==> src/rtl/mem_stage.sv <==
// mem_stage: pipeline memory stage; issues data-cache requests, stalls until dhit,
// registers the MEM/WB fields, keeps halt sticky and counts stall cycles.
module mem_stage #(
    parameter int WORD_W = 32,
    parameter int REG_W  = 5,
    parameter int SRC_W  = 2,
    parameter int CNT_W  = 16
) (
    input  logic              CLK,
    input  logic              RST,
    input  logic              ex_valid,
    input  logic [WORD_W-1:0] ex_alu_result,
    input  logic [WORD_W-1:0] ex_store_data,
    input  logic [REG_W-1:0]  ex_wsel,
    input  logic [SRC_W-1:0]  ex_wdat_source,
    input  logic              ex_dREN,
    input  logic              ex_dWEN,
    input  logic              ex_halt,
    input  logic [WORD_W-1:0] ex_instr_npc,
    input  logic              flush,
    input  logic              dhit,
    input  logic [WORD_W-1:0] dmemload,
    output logic              dmemREN,
    output logic              dmemWEN,
    output logic [WORD_W-1:0] dmemaddr,
    output logic [WORD_W-1:0] dmemstore,
    output logic              mem_stall,
    output logic              wb_valid,
    output logic [WORD_W-1:0] alu_result,
    output logic [REG_W-1:0]  wsel,
    output logic [SRC_W-1:0]  wdat_source,
    output logic [WORD_W-1:0] instr_npc,
    output logic              halt,
    output logic [WORD_W-1:0] wb_dmemload,
    output logic [CNT_W-1:0]  stall_cycles
);
    typedef enum logic [1:0] {IDLE, WAIT, HALTED} state_t;
    state_t state, state_n;
    logic acc, mem_op, req, commit;
    always_comb begin
        acc    = ex_valid & ~flush & (state == IDLE);
        mem_op = acc & ~ex_halt & (ex_dREN | ex_dWEN);
        req    = ~RST & (mem_op | (state == WAIT));
        commit = (acc & (~mem_op | dhit)) | ((state == WAIT) & dhit);
    end
    always_ff @(posedge CLK or posedge RST)
        if (RST) state <= IDLE;
        else     state <= state_n;
    always_comb begin
        state_n = state;
        if (state == IDLE)
            state_n = (mem_op & ~dhit) ? WAIT : (commit & ex_halt) ? HALTED : IDLE;
        else if (state == WAIT && dhit)
            state_n = IDLE;
    end
    // A load that also asks to write is treated as a load only.
    always_comb begin
        dmemREN   = req & ex_dREN;
        dmemWEN   = req & ex_dWEN & ~ex_dREN;
        dmemaddr  = req ? ex_alu_result : '0;
        dmemstore = req ? ex_store_data : '0;
        mem_stall = req & ~dhit;
    end
    always_ff @(posedge CLK or posedge RST)
        if (RST) begin
            wb_valid    <= 1'b0;
            alu_result  <= '0;
            wsel        <= '0;
            wdat_source <= '0;
            instr_npc   <= '0;
            halt        <= 1'b0;
            wb_dmemload <= '0;
        end else if (state == HALTED) begin
            wb_valid <= 1'b0;
        end else begin
            wb_valid    <= commit;
            alu_result  <= commit ? ex_alu_result : '0;
            wsel        <= commit ? ex_wsel : '0;
            wdat_source <= commit ? ex_wdat_source : '0;
            instr_npc   <= commit ? ex_instr_npc : '0;
            halt        <= commit & ex_halt;
            wb_dmemload <= (commit & dmemREN) ? dmemload : '0;
        end
    always_ff @(posedge CLK or posedge RST)
        if (RST) stall_cycles <= '0;
        else if (mem_stall && stall_cycles != '1) stall_cycles <= stall_cycles + CNT_W'(1);
endmodule

==> config.mk <==
export PLATFORM = ihp-sg13g2
export DESIGN_NAME = mem_stage
export DESIGN_NICKNAME = d
export VERILOG_FILES = /design/src/rtl/mem_stage.sv
export SDC_FILE = /design/constraint.sdc
export NUM_CORES = 1
export LEC_CHECK = 0
export BUFFER_PORTS_ARGS = -buffer_cell sg13g2_buf_2
export CAP_MARGIN = 20
export CORE_MARGIN = 22
export CORE_UTILIZATION = 49
export DETAILED_ROUTE_END_ITERATION = 8
export GPL_TIMING_DRIVEN = 0
export PLACE_DENSITY = 0.88
export SYNTH_ARGS = -nofsm -noshare
export SYNTH_HDL_FRONTEND = slang
export SYNTH_SLANG_ARGS = --single-unit
export TNS_END_PERCENT = 10
==> constraint.sdc <==
create_clock -name CLK -period 4.2 [get_ports CLK]
set_input_delay 0 -clock CLK [delete_from_list [all_inputs] [get_ports CLK]]
set_output_delay 0 -clock CLK [all_outputs]
set_load 0.05 [all_outputs]
* Word level (Yosys, flattened, before mapping) *
Index checks and enable logic that the tools add are counted.

storage, ports and cells
  bits in registers = 123

operators by class
  reductions and logical operators = 4
  muxes and demuxes = 12
  add/sub/neg operators = 1
  equal/unequal tests = 3
  bitwise operators = 24

operators with widths
  cell                                                  count
  two-way mux 32 bit                                    5
  adder 16 x 1 -> 16 bit (second input constant)        1
  != test 16 bit (second input constant)                1
  bitwise AND 1 bit                                     14
  two-way mux 2 bit                                     5
  NOT 1 bit                                             6
  two-way mux 5 bit                                     1
  bitwise OR 1 bit                                      4
  equality test 2 x 1 -> 1 bit (second input constant)  1
  equality test 2 bit (second input constant)           1
  logical AND 1 bit                                     2
  logical NOT 2 bit                                     1
  nonzero test 2 bit                                    1
  two-way mux 1 bit                                     1

* Depth between registers and ports, before layout *
Gate-level depths: netlist (run 1).

  word-level depth = 13
  mapped depth = 7

* Worst setup path before layout (run 1) *
OpenSTA, ideal clock, no wires.

  path type = in2out
  start point = input port RST
  end point = output port dmemREN
  slack = 1494 ps
  buffers on the path = 2
  required time = 4200 ps
  data arrival time = 2706 ps
  stages on the path = 6
  path through = inv_1 -> nand2_1 -> a21oi_1 -> buf_1 -> buf_1 -> and2_1

between the ends
  word-level cells in the longest chain between the ends = 3

RTL lines
  element            line  RTL
  from (decl)        10    input logic RST,
  NOT 1 bit          43    req = ~RST & (mem_op | (state == WAIT));
  bitwise AND 1 bit  43
  bitwise AND 1 bit  58    dmemREN = req & ex_dREN;
  to (decl)          23    output logic dmemREN,

No other way between the ends.

* Worst setup path after layout (run 1) *
  start point = input port RST
  end point = output port dmemstore[11]

between the ends
  word-level cells in the longest chain between the ends = 3

RTL lines
  element             line  RTL
  NOT 1 bit           43
  bitwise AND 1 bit   43
  two-way mux 32 bit  61    dmemstore = req ? ex_store_data : '0;
  to (decl)           26    output logic [WORD_W-1:0] dmemstore,

No other way between the ends.

==> key figures, run 1 <==
Yosys
  – Cell taking the most area after synthesis: dfrbpq_1
  – Largest family of logic cells by synthesized area: compound AO/OA/AOI/OAI gates
  – Yosys warns: 1
  – Post-synthesis xor/xnor area fraction: roughly 2.0%
  – Post-Synthesis Cells: about 530
  – Top-count cell post-synth: dfrbpq_1
  – Register area share after synthesis: between 60% and 70%
  – Synth top cells by count: 123 x dfrbpq_1, 110 x inv_1, 72 x a22oi_1
  – Seq cells post-synth: 123
  – Unique masters post-synth: 25
  – Post-synthesis compound-gate area fraction: between 10 and 15%
  – Syn Std Cell Area: 9440 sq um
  – Multiplexer area fraction after synthesis: less than 1%
  – Syn avg cell area: 17.9 sq um
  – Top-area cell type share of the netlist area: 63.9%
  – Simple-Gate Fraction of Synth Area: ~12%
  – Primary FF master, synth: dfrbpq_1
  – Largest cells by area after synthesis: dfrbpq_1 64%, a22oi_1 8.3%, and2_1 6.5%, inv_1 6.3%, o21ai_1 3.4%
  – Mapped Nets: 669

Final layout
  – Final net count: 1214
  – Fill count: approximately 620
  – Finished Layout Cells: ~1100
  – Area grow syn2layout: 64.4%
  – Antenna cells: 0
  – Ratio of cells with drive above 1 in the final layout: 35.7%

GRT
  – Vias in the first global route: approximately 6400
  – GRT Util Overall: 15.4%
  – Top Usage Layer GRT: Metal2
  – Grt ovf: 0
  – Antenna violations before repair: 0
  – Pin count of the biggest net entering global routing: 17
  – Metal3 usage in global routing: between 10% and 20%
  – Metal2 GRT Util: 42.9%
  – Metal4 Track Usage GR: 1.80%
  – First-pass GRT wire length: 55200 microns

Worst setup path
  – CP arrival: 2260 ps
  – Startpoint types: input port
  – Worst reg2reg endpoint: wb_dmemload[2]
  – FF-to-FF Start: state[1]
  – Worst R2R Path Depth: 8
  – Buf+Inv Stages, Crit Path: 11
  – Most frequent CP cell: buf_1
  – Crit. End Element: primary output
  – R2r setup slk: between 2000 and 3000 ps
  – Setup CP Type: input port to primary output
  – CP max FO: 8
  – Worst EP required: roughly 4200 ps
  – Critical path's largest stage delay: 370 ps
  – Slowest CP cell: dlygate4sd3_1
  – CP Cell Sequence: dlygate4sd3_1 -> buf_2 -> inv_1 -> buf_1 -> buf_1 -> buf_1 -> nand2_1 -> a21oi_1 -> buf_1 -> buf_1 -> buf_1 -> buf_1 -> and2_1 -> buf_2
  – CP top delay family: buffers and inverters

Pwr
  – Reg power frac: a little under three fifths
  – Switch share: 18.8%
  – Clock power frac: roughly 34%
  – Peak supply drop: 10.3 mV
  – Power share of the combinational group: 9.3%
  – Internal power: approximately 2.3 mW
  – Pwr dens: roughly 180 nW/um^2
  – P_sw: around 0.52 mW
  – Leak Pwr: 375 nW

Hold path
  – Hold Crit Endpoint: alu_result[29]
  – Hold crit path type: input port to flip-flop
  – Hold path cells: 6
  – Hold_sp: flush

Timing
  – Setup TNS: 0 ps
  – Setup Viol. Count Final: 0
  – Final Hold Violating Endpoints: 0
  – Measured slew at the worst slew-check pin: 306 ps
  – Clock skew: 16.4 ps
  – Pins Over Slew Limit: 0
  – RSZ-0062 raised after global routing: no
  – Pins over their fanout limit: 1
  – Fin crit share: around 54%
  – Peak Freq: between 400 and 500 MHz
  – Worst rel slew slack: 87.8%
  – Final min period: between 2000 and 2500 ps

Drt
  – WL/cell: 36.6 microns
  – Post-DRT Antenna Nets: 0
  – DRC violations left: 0
  – Iteration-0 DRC Markers: 743
  – Routed wl Metal4: 3810 microns
  – Final WL: a little under 40000 microns
  – DR vias/cell: 6.20
  – Metal2 Routed Length: 20900 microns
  – Drt pass-1 iters: 5
  – Routed length on Metal3: 14600 microns
  – Via count: 6660

Die
  – # Taps: 0
  – Rows: 36
  – Initial Util: 50.2%
  – Ports: between 300 and 400
  – DIE WIDTH: 183 microns
  – Die area: 33400 sq um
  – Vert. Die Dim: 183 microns
  – Core ar.: 18800 sq um

Placement
  – Dpl cells: 909
  – Final RePlAce weighted congestion: 0.627
  – I/O Buffers: 330
  – Detail Placement HPWL: between 20000 and 25000 microns

Outcome
  – Failing checks: max-fanout violations
  – Status: finished, violations left

CTS
  – Clock transition at path regs: 40 ps
  – Hold_buf cts: 111
  – Post-CTS setup buffers: 0
  – Clock Latency Late Sink: 430 ps
  – Post-cts resize count: 0
  – Num CTS Buffers: 49
  – Clk root buf: buf_4
  – CTS tree: built
  – CTS Sinks: ~120
  – Clk buf depth: 3
  – CTS HTree Levels: 5

Run
  – Max-cap violation count: 0
## worst register-to-register path: stages, from the launching register on
cell and delay (ps):
dfrbpq_1 200, inv_1 100, nor2_1 220, buf_1 150, buf_1 210, buf_1 160
nand2_1 70, o21ai_1 50, dlygate4sd3_1 390
## area by class of cell
cell class	count	area [sq um]	share of cell area (%)
clock inverter	5	27.2	0.175
clock buffer	49	856	5.52
inverter	110	599	3.86
multi-input combinational	261	2570	16.6
buffer	32	241	1.56
timing repair buffer	494	5190	33.5
sequential	123	6030	38.8
## flip-flops by register name (all words and copies together) (netlist names)
name          count
instr_npc        32
alu_result       32
wdat_source       2
wsel              5
wb_valid          1
stall_cycles     16
state             2
halt              1
wb_dmemload      32
## power by group through the flow
stage | clock network [mW] | logic (mW) | registers (mW)
floorplan | 0 | 0.0314 | 1.66
global placement | 0 | 0.174 | 1.61
detailed placement | 0 | 0.183 | 1.60
CTS | 0.916 | 0.247 | 1.58
global route | 0.993 | 0.271 | 1.58
finish | 0.940 | 0.259 | 1.58
## cell usage in the layout, fill, tap and decap left out, types with 2 or more instances in the layout
master and instances:
and2_1 68, buf_1 83, nand3_1 7, a22oi_1 72
mux2_1 2, xnor2_1 12, a221oi_1 2, nor2_1 4
buf_2 331, buf_4 34, a21o_1 2, dlygate4sd3_1 111
nand4_1 4, dfrbpq_1 123, buf_8 16, a21oi_1 3
o21ai_1 35, nand2_1 38, inv_1 115, nor3_1 3
and4_1 3
## through the flow
step	area, sq um	setup slack [ps]	utilization (%)	total power [mW]	hold slack, ps
3_5_place_dp	12800	2430	68.1	1.78	175
5_1_grt	15500	1720	82.5	2.85	82.1
3_3_place_gp	12400	593	66.1	1.78	173
4_1_cts	15500	2000	82.5	2.75	78.4
2_1_floorplan	9440	1490	-	1.69	76.1
6_report	15500	1940	82.5	2.78	111
## kinds of logic after synthesis
logic type      Yosys count
mux                       2
buf+inv                 142
compound gates          114
xor+xnor                 13
flops                   123
simple gates            132
## layer usage
layer,part of all wire [%],vias up
Metal1,-,2898
Metal2,53,3291
Metal3,37,468
Metal4,9.7,3
Metal5,0.028,-
## worst max path at each step
stage | startpoint | endpoint | slack, ps | cells past startpoint
floorplan | RST | dmemREN | 1490 | 6
global route | RST | dmemstore[4] | 1720 | 14
CTS | RST | dmemstore[11] | 2000 | 14
finish | RST | dmemstore[11] | 1940 | 14
global placement | RST | wb_dmemload[28] | 590 | 8
detailed placement | RST | dmemstore[11] | 2430 | 13
Power figures use the tool's default switching activity.
==> run 2, diff against run 1 <==
--- a/config.mk
+++ b/config.mk
@@ -5,13 +5,14 @@
 export SDC_FILE = /design/constraint.sdc
 export NUM_CORES = 1
 export LEC_CHECK = 0
+export ABC_AREA = 1
 export BUFFER_PORTS_ARGS = -buffer_cell sg13g2_buf_2
 export CAP_MARGIN = 20
 export CORE_MARGIN = 22
-export CORE_UTILIZATION = 49
+export CORE_UTILIZATION = 46
 export DETAILED_ROUTE_END_ITERATION = 8
 export GPL_TIMING_DRIVEN = 0
-export PLACE_DENSITY = 0.88
+export PLACE_DENSITY = 0.82
 export SYNTH_ARGS = -nofsm -noshare
 export SYNTH_HDL_FRONTEND = slang
 export SYNTH_SLANG_ARGS = --single-unit
==> constraint.sdc (replaced) <==
create_clock -name CLK -period 2.3 [get_ports CLK]
set_input_delay 0 -clock CLK [delete_from_list [all_inputs] [get_ports CLK]]
set_output_delay 0 -clock CLK [all_outputs]
set_load 0.05 [all_outputs]
==> key figures, run 2 <==
Outcome
  – Status: finished, violations left
  – Failing checks: max-fanout violations

Drt
  – Drt pass-1 iters: 4 (-1)
  – Final WL: 36100 microns (-8.0%)
  – WL/cell: 30.9 microns (-15%)
  – Iteration-0 DRC Markers: 547 (-26%)
  – DR vias/cell: 5.51 (-11%)
  – Post-DRT Antenna Nets: 0 (unchanged)
  – DRC violations left: 0 (unchanged)
  – Via count: 6436 (-3.4%)

Final layout
  – Area grow syn2layout: 67.4%
  – Final net count: 1308 (+7.7%)
  – Ratio of cells with drive above 1 in the final layout: 33.6% (-2.0 points)
  – Fill count: 768 (+24%)
  – Biggest regs: alu_result: 32 flops, instr_npc: 32 flops, wb_dmemload: 32 flops
  – Antenna cells: 0 (unchanged)
  – Commonest non-fill, non-tap cells in the layout: 332 x buf_2, 123 x dfrbpq_1, 122 x inv_1, 121 x nand2_1, 121 x o21ai_1
  – Most common cell after layout, fill and taps aside: buf_2

Yosys
  – Mapped Nets: 767 (+15%)
  – Post-Synthesis Cells: 624 (+19%)
  – Unique masters post-synth: 21 (-16%)
  – Syn Std Cell Area: 9920 sq um (+5.1%)
  – Primary FF master, synth: dfrbpq_1
  – Yosys warns: 1 (unchanged)
  – Top-count cell post-synth: dfrbpq_1
  – Cell taking the most area after synthesis: dfrbpq_1
  – Seq cells post-synth: 123 (unchanged)
  – Syn avg cell area: 15.9 sq um (-11%)
  – Synth top cells by count: 123 x dfrbpq_1, 121 x nand2_1, 121 x o21ai_1
  – Top-area cell type share of the netlist area: 60.8% (-3.1 points)
  – Register area share after synthesis: 60.8% (-3.1 points)
  – Largest cells by area after synthesis: dfrbpq_1 61%, o21ai_1 11%, nand2_1 8.9%, inv_1 6.5%, nor2b_1 3.0%

CTS
  – Clock transition at path regs: 20 ps (-20 ps)
  – Clk root buf: buf_8
  – Clk buf depth: 3 (unchanged)
  – Clock Latency Late Sink: 360 ps (-70 ps)
  – CTS Sinks: 123 (unchanged)
  – Num CTS Buffers: 49 (unchanged)
  – CTS tree: built
  – Post-CTS setup buffers: 0 (unchanged)
  – CTS HTree Levels: 5 (unchanged)

Hold path
  – Hold crit path type: input port to asynchronous set/reset pin

Worst setup path
  – CP max FO: 8 (unchanged)
  – Setup CP Type: flip-flop to flip-flop
  – Worst EP required: 2530 ps (-1670 ps)
  – Crit. End Element: flip-flop
  – CP arrival: 2260 ps (about the same)
  – Worst R2R Path Depth: 11 (+3)
  – Startpoint types: flip-flop
  – FF-to-FF Start: stall_cycles[0]
  – R2r setup slk: 260 ps (-2280 ps)
  – Worst reg2reg endpoint: stall_cycles[2]

Timing
  – Setup Viol. Count Final: 0 (unchanged)
  – Final min period: 2040 ps
  – Setup TNS: 0 ps (unchanged)
  – Peak Freq: 491 MHz
  – Clock skew: 8.18 ps (-8.21 ps)
  – Worst rel slew slack: 88.9% (+1.1 points)
  – RSZ-0062 raised after global routing: no
  – Pins Over Slew Limit: 0 (unchanged)
  – Pins over their fanout limit: 1 (unchanged)
  – Measured slew at the worst slew-check pin: 279 ps (-27.3 ps)
  – Final Hold Violating Endpoints: 0 (unchanged)
  – Final worst slack: 264 ps (-1680 ps)
  – Fin crit share: 88.5%

Pwr
  – Leak Pwr: 457 nW (+22%)
  – P_sw: 0.931 mW (+78%)
  – Internal power: 5.14 mW (+130%)
  – Peak supply drop: 7.74 mV (-25%)
  – Reg power frac: 47.6% (-9.3 points)
  – Switch share: 15.3% (-3.5 points)
  – Clock power frac: 47.3% (+14 points)
  – Pwr dens: 366 nW/um^2 (+100%)
  – Power share of the combinational group: 5.1% (-4.2 points)

Die
  – Core ar.: 21000 sq um (+12%)
  – Ports: 331 (unchanged)
  – Initial Util: 47.2% (-3.0 points)
  – # Taps: 0 (unchanged)
  – Rows: 38 (+5.6%)
  – Vert. Die Dim: 191 microns (+4.4%)
  – Die area: 36400 sq um (+9.0%)
  – DIE WIDTH: 191 microns (+4.4%)

GRT
  – Top Usage Layer GRT: Metal2
  – Metal4 Track Usage GR: 1.65% (-0.15 points)
  – Vias in the first global route: 6550 (+2.4%)
  – Antenna violations before repair: 0 (unchanged)
  – Pin count of the biggest net entering global routing: 17 (unchanged)
  – GRT Util Overall: 13.0% (-2.4 points)
  – Metal2 GRT Util: 33.5% (-9.5 points)
  – First-pass GRT wire length: 51600 microns (-6.5%)
  – Metal3 usage in global routing: 18.7% (-1.1 points)
  – Grt ovf: 0 (unchanged)

Run
  – Max-cap violation count: 0 (unchanged)

Placement
  – Pre-CTS setup slack: 227 ps (-2210 ps)
  – Detail Placement HPWL: 24000 microns (-1.3%)
  – I/O Buffers: 330 (unchanged)
  – Final RePlAce weighted congestion: 0.627 (unchanged)
run 2: cell types whose count changed after synthesis, moves of 4 or more:
cell,before,now
a22oi_1,72,0
and2_1,68,0
o21ai_1,35,121
nor2b_1,0,33
nand2_1,38,121
nor2_1,4,36
inv_1,110,118
nand2b_1,1,6
xnor2_1,12,8
run 2: cells by family after synthesis:
| logic type | Yosys count | share of synthesized area [%] |
|---|---|---|
| AOI/OAI and AO/OA | 125 | 11.4 |
| xor gates and xnor gates | 9 | 1.32 |
| buffers and inverters | 151 | 9.22 |
| DFF | 123 | 60.8 |
| and+or+nand+nor | 216 | 17.3 |
run 2: critical path: stages, from the launching register on:
cell and delay, ps:
dfrbpq_1 230, nand2_2 90, nor3_2 150, nand4_1 240, nor3_2 180, nand3_1 250
nor3_2 210, nand2b_2 80, nand2_2 100, buf_8 100, buf_1 170, o21ai_1 110
run 2: how the worst max path moves through the flow:
stage	start	endpoint	slack [ps]
after global placement	RST	instr_npc[23]	510
final	stall_cycles[0]	stall_cycles[2]	260
after global routing	stall_cycles[0]	stall_cycles[2]	60
after CTS	state[0]	wb_dmemload[0]	120
after floorplan	stall_cycles[0]	stall_cycles[4]	530
after detailed placement	stall_cycles[0]	stall_cycles[1]	230
run 2: final cells by class:
type	instances	area (sq um)	area share, %
repair buffers	490	5150	31.0
clock buffers	49	1500	9.06
flip-flops and latches	123	6030	36.3
plain buffers	32	265	1.60
multi-input cells	350	2980	17.9
clock inverters	5	27.2	0.164
inverters	119	651	3.92
run 2: routing by layer:
layer / wire [microns] / vias to the layer above
Metal1: - / 3096
Metal2: 18800 / 3025
Metal3: 14800 / 312
Metal4: 2490 / 3
Metal5: 15 / -
run 2: power groups by stage:
stage          Sequential [mW]  Clock, mW  Combinational, mW
5_1_grt                   2.89       2.99              0.328
3_3_place_gp              2.92          0              0.161
4_1_cts                   2.89       2.87              0.294
3_5_place_dp              2.92          0              0.177
2_1_floorplan             2.92          0             0.0676
6_report                  2.89       2.87              0.309
run 2: per-stage QoR:
| step | power, mW | cells | instance area (sq um) | utilization (%) | hold WS (ps) |
|---|---|---|---|---|---|
| 3_3_place_gp | 3.08 | 954 | 12900 | 61.4 | 174 |
| 5_1_grt | 6.21 | 1168 | 16600 | 78.9 | 47.5 |
| 4_1_cts | 6.05 | 1168 | 16600 | 78.9 | 19.1 |
| 6_report | 6.07 | 1168 | 16600 | 78.9 | 25.4 |
| 3_5_place_dp | 3.09 | 1005 | 13300 | 63.2 | 176 |
| 2_1_floorplan | 2.99 | 624 | 9920 | - | 84.8 |
run 2: what timing repair did:
action / in CTS / in global routing
gates resized for setup: 0 / 2
endpoints found under the setup margin: 0 / 15
hold buffers: 109 / 0
endpoints found under the hold margin: 109 / 0
==> run 3, diff against run 2 <==
--- a/config.mk
+++ b/config.mk
@@ -5,14 +5,13 @@
 export SDC_FILE = /design/constraint.sdc
 export NUM_CORES = 1
 export LEC_CHECK = 0
-export ABC_AREA = 1
 export BUFFER_PORTS_ARGS = -buffer_cell sg13g2_buf_2
 export CAP_MARGIN = 20
 export CORE_MARGIN = 22
-export CORE_UTILIZATION = 46
+export CORE_UTILIZATION = 45
 export DETAILED_ROUTE_END_ITERATION = 8
 export GPL_TIMING_DRIVEN = 0
-export PLACE_DENSITY = 0.82
+export PLACE_DENSITY = 0.81
 export SYNTH_ARGS = -nofsm -noshare
 export SYNTH_HDL_FRONTEND = slang
 export SYNTH_SLANG_ARGS = --single-unit
==> key figures, run 3 (same netlist as run 1, synthesis figures left out) <==
Die
  – # Taps: 0 (unchanged)
  – Ports: 331 (unchanged)
  – Rows: 38 (unchanged)
  – Initial Util: 45.5% (-1.7 points)
  – Core ar.: 20800 sq um (-1.3%)
  – DIE WIDTH: 189 microns (-1.1%)
  – Vert. Die Dim: 189 microns (-1.1%)
  – Die area: 35600 sq um (-2.1%)

Final layout
  – Ratio of cells with drive above 1 in the final layout: 35.8% (+2.2 points)
  – Commonest non-fill, non-tap cells in the layout: 331 x buf_2, 123 x dfrbpq_1, 114 x inv_1, 108 x dlygate4sd3_1, 84 x buf_1
  – Antenna cells: 0 (unchanged)
  – Fin util: 77.7% (-1.3 points)
  – Most common cell after layout, fill and taps aside: buf_2
  – Final net count: 1212 (-7.3%)
  – Area grow syn2layout: 70.8%
  – Finished Layout Cells: 1072 (-8.2%)
  – Biggest regs: alu_result: 32 flops, instr_npc: 32 flops, wb_dmemload: 32 flops

Drt
  – Metal2 Routed Length: 20500 microns (+8.8%)
  – Routed length on Metal3: 13500 microns (-8.8%)
  – Post-DRT Antenna Nets: 0 (unchanged)
  – Final WL: 35800 microns (-0.97%)
  – Drt pass-1 iters: 4 (unchanged)
  – Iteration-0 DRC Markers: 561 (+2.6%)
  – WL/cell: 33.4 microns (+7.9%)
  – Via count: 6161 (-4.3%)
  – DR vias/cell: 5.75 (+4.3%)
  – Routed wl Metal4: 1810 microns (-27%)
  – DRC violations left: 0 (unchanged)

Worst setup path
  – CP arrival: 1810 ps (-450 ps)
  – Worst EP required: 2300 ps (-230 ps)
  – Buf+Inv Stages, Crit Path: 6 (+4)
  – CP top delay family: buffers and inverters
  – Startpoint types: flip-flop
  – CP max FO: 8 (unchanged)
  – Setup CP Type: flip-flop to primary output
  – Critical path's largest stage delay: 190 ps (-60 ps)
  – CP Cell Sequence: inv_1 -> nand2_1 -> a21oi_1 -> buf_1 -> buf_1 -> buf_1 -> buf_1 -> and2_1 -> buf_2
  – Slowest CP cell: dfrbpq_1
  – Crit. End Element: primary output
  – Most frequent CP cell: buf_1

Pwr
  – Pwr dens: 388 nW/um^2 (+6.1%)
  – Peak supply drop: 9.08 mV (+17%)
  – Leak Pwr: 473 nW (+3.5%)
  – Total chip power: 6.26 mW (+3.1%)

CTS
  – CTS tree: built
  – Clock transition at path regs: 20 ps (about the same)
  – CTS Sinks: 123 (unchanged)
  – Post-CTS setup buffers: 0 (unchanged)
  – Clock Latency Late Sink: 370 ps (about the same)
  – Clk buf depth: 3 (unchanged)
  – CTS HTree Levels: 5 (unchanged)
  – Clk root buf: buf_8
  – Num CTS Buffers: 49 (unchanged)

GRT
  – Grt ovf: 0 (unchanged)
  – Top Usage Layer GRT: Metal2
  – First-pass GRT wire length: 51600 microns (about the same)
  – Metal3 usage in global routing: 17.5% (-1.3 points)
  – Metal4 Track Usage GR: 0.651% (-1.0 points)
  – GRT Util Overall: 13.2% (+0.21 points)
  – Pin count of the biggest net entering global routing: 17 (unchanged)
  – Vias in the first global route: 6192 (-5.5%)
  – Metal2 GRT Util: 37.1% (+3.6 points)
  – Antenna violations before repair: 0 (unchanged)

Timing
  – Pins Over Slew Limit: 0 (unchanged)
  – Pins over their fanout limit: 1 (unchanged)
  – Peak Freq: 551 MHz (+12%)
  – Setup Viol. Count Final: 0 (unchanged)
  – Measured slew at the worst slew-check pin: 350 ps (+71.5 ps)
  – Final hold slack: 43.9 ps (+18.5 ps)
  – RSZ-0062 raised after global routing: no
  – Final Hold Violating Endpoints: 0 (unchanged)
  – Worst rel slew slack: 86.0% (-2.9 points)
  – Final min period: 1810 ps (-222 ps)
  – Fin crit share: 78.9% (-9.6 points)
  – Clock skew: 10.9 ps (+2.69 ps)

Outcome
  – Status: finished, violations left
  – Failing checks: max-fanout violations

Placement
  – I/O Buffers: 330 (unchanged)
  – Detail Placement HPWL: 23900 microns (-0.46%)
  – Dpl cells: 910 (-9.5%)
  – Final RePlAce weighted congestion: 0.622 (-0.84%)

Hold path
  – Hold crit path type: input port to flip-flop

Run
  – Max-cap violation count: 0 (unchanged)
==> run 3: cell types whose count changed in the layout (fill, tap and decap cells not counted), moves of 4 or more <==
cell | previous run | this run
a22oi_1 | 0 | 72
and2_1 | 0 | 68
buf_1 | 79 | 84
inv_1 | 122 | 114
nand2_1 | 121 | 38
nand2b_1 | 6 | 1
nor2_1 | 36 | 4
nor2b_1 | 33 | 0
o21ai_1 | 121 | 35
xnor2_1 | 8 | 12
==> run 3: layout make-up <==
type                       count  area [sq um]
multi-input combinational    261          2570
clock inverter                 5          27.2
timing repair buffer         492          5150
sequential                   123          6030
inverter                     110           601
buffer                        32           241
fill                         767          4630
clock buffer                  49          1500
==> run 3: worst paths after layout <==
kind                                     start                to  slack (ps)  cells past startpoint
worst min-delay path                       RST  stall_cycles[12]          40                      6
max in group asynchronous                  RST    alu_result[18]        1570                      7
min in group asynchronous                  RST           wsel[0]         110                      4
worst max register to register        state[0]           wsel[2]         650                      9
worst min register to register  wb_dmemload[6]    wb_dmemload[6]         280                      2
worst max-delay path                  state[1]      dmemstore[3]         490                      9
==> run 3: worst reg2reg max path, stage delays in order, from the launching register on <==
cell	delay, ps
dfrbpq_1	200
inv_1	100
o21ai_1	70
a221oi_1	190
buf_1	180
buf_1	220
buf_1	160
buf_1	230
a22oi_1	120
inv_1	50
==> run 3: timing repair <==
| item | 4_1_cts | 5_1_grt |
|---|---|---|
| hold buffers | 108 | 0 |
| endpoints found under the setup margin | 0 | 0 |
| hold endpoints to repair | 109 | 0 |
| gates resized for setup | 0 | 0 |
==> run 3: stage by stage <==
stage          instance area, sq um  setup TNS, ps  setup slack, ps
2_1_floorplan                  9440              0              548
3_3_place_gp                  12400          -2070            -66.9
3_5_place_dp                  12800              0              552
4_1_cts                       16100              0              518
5_1_grt                       16100              0              311
6_report                      16100              0              486
==> run 3: per-layer routing <==
metal	vias up	share of wire (%)
Metal1	2890	-
Metal2	2993	57
Metal3	276	38
Metal4	2	5.1
Metal5	-	0.0056
==> run 3: report_power, final <==
part	total [mW]	switching (mW)	internal, mW
sequential	2.90	0.0245	2.87
combinational	0.463	0.243	0.220
clock	2.90	0.835	2.06
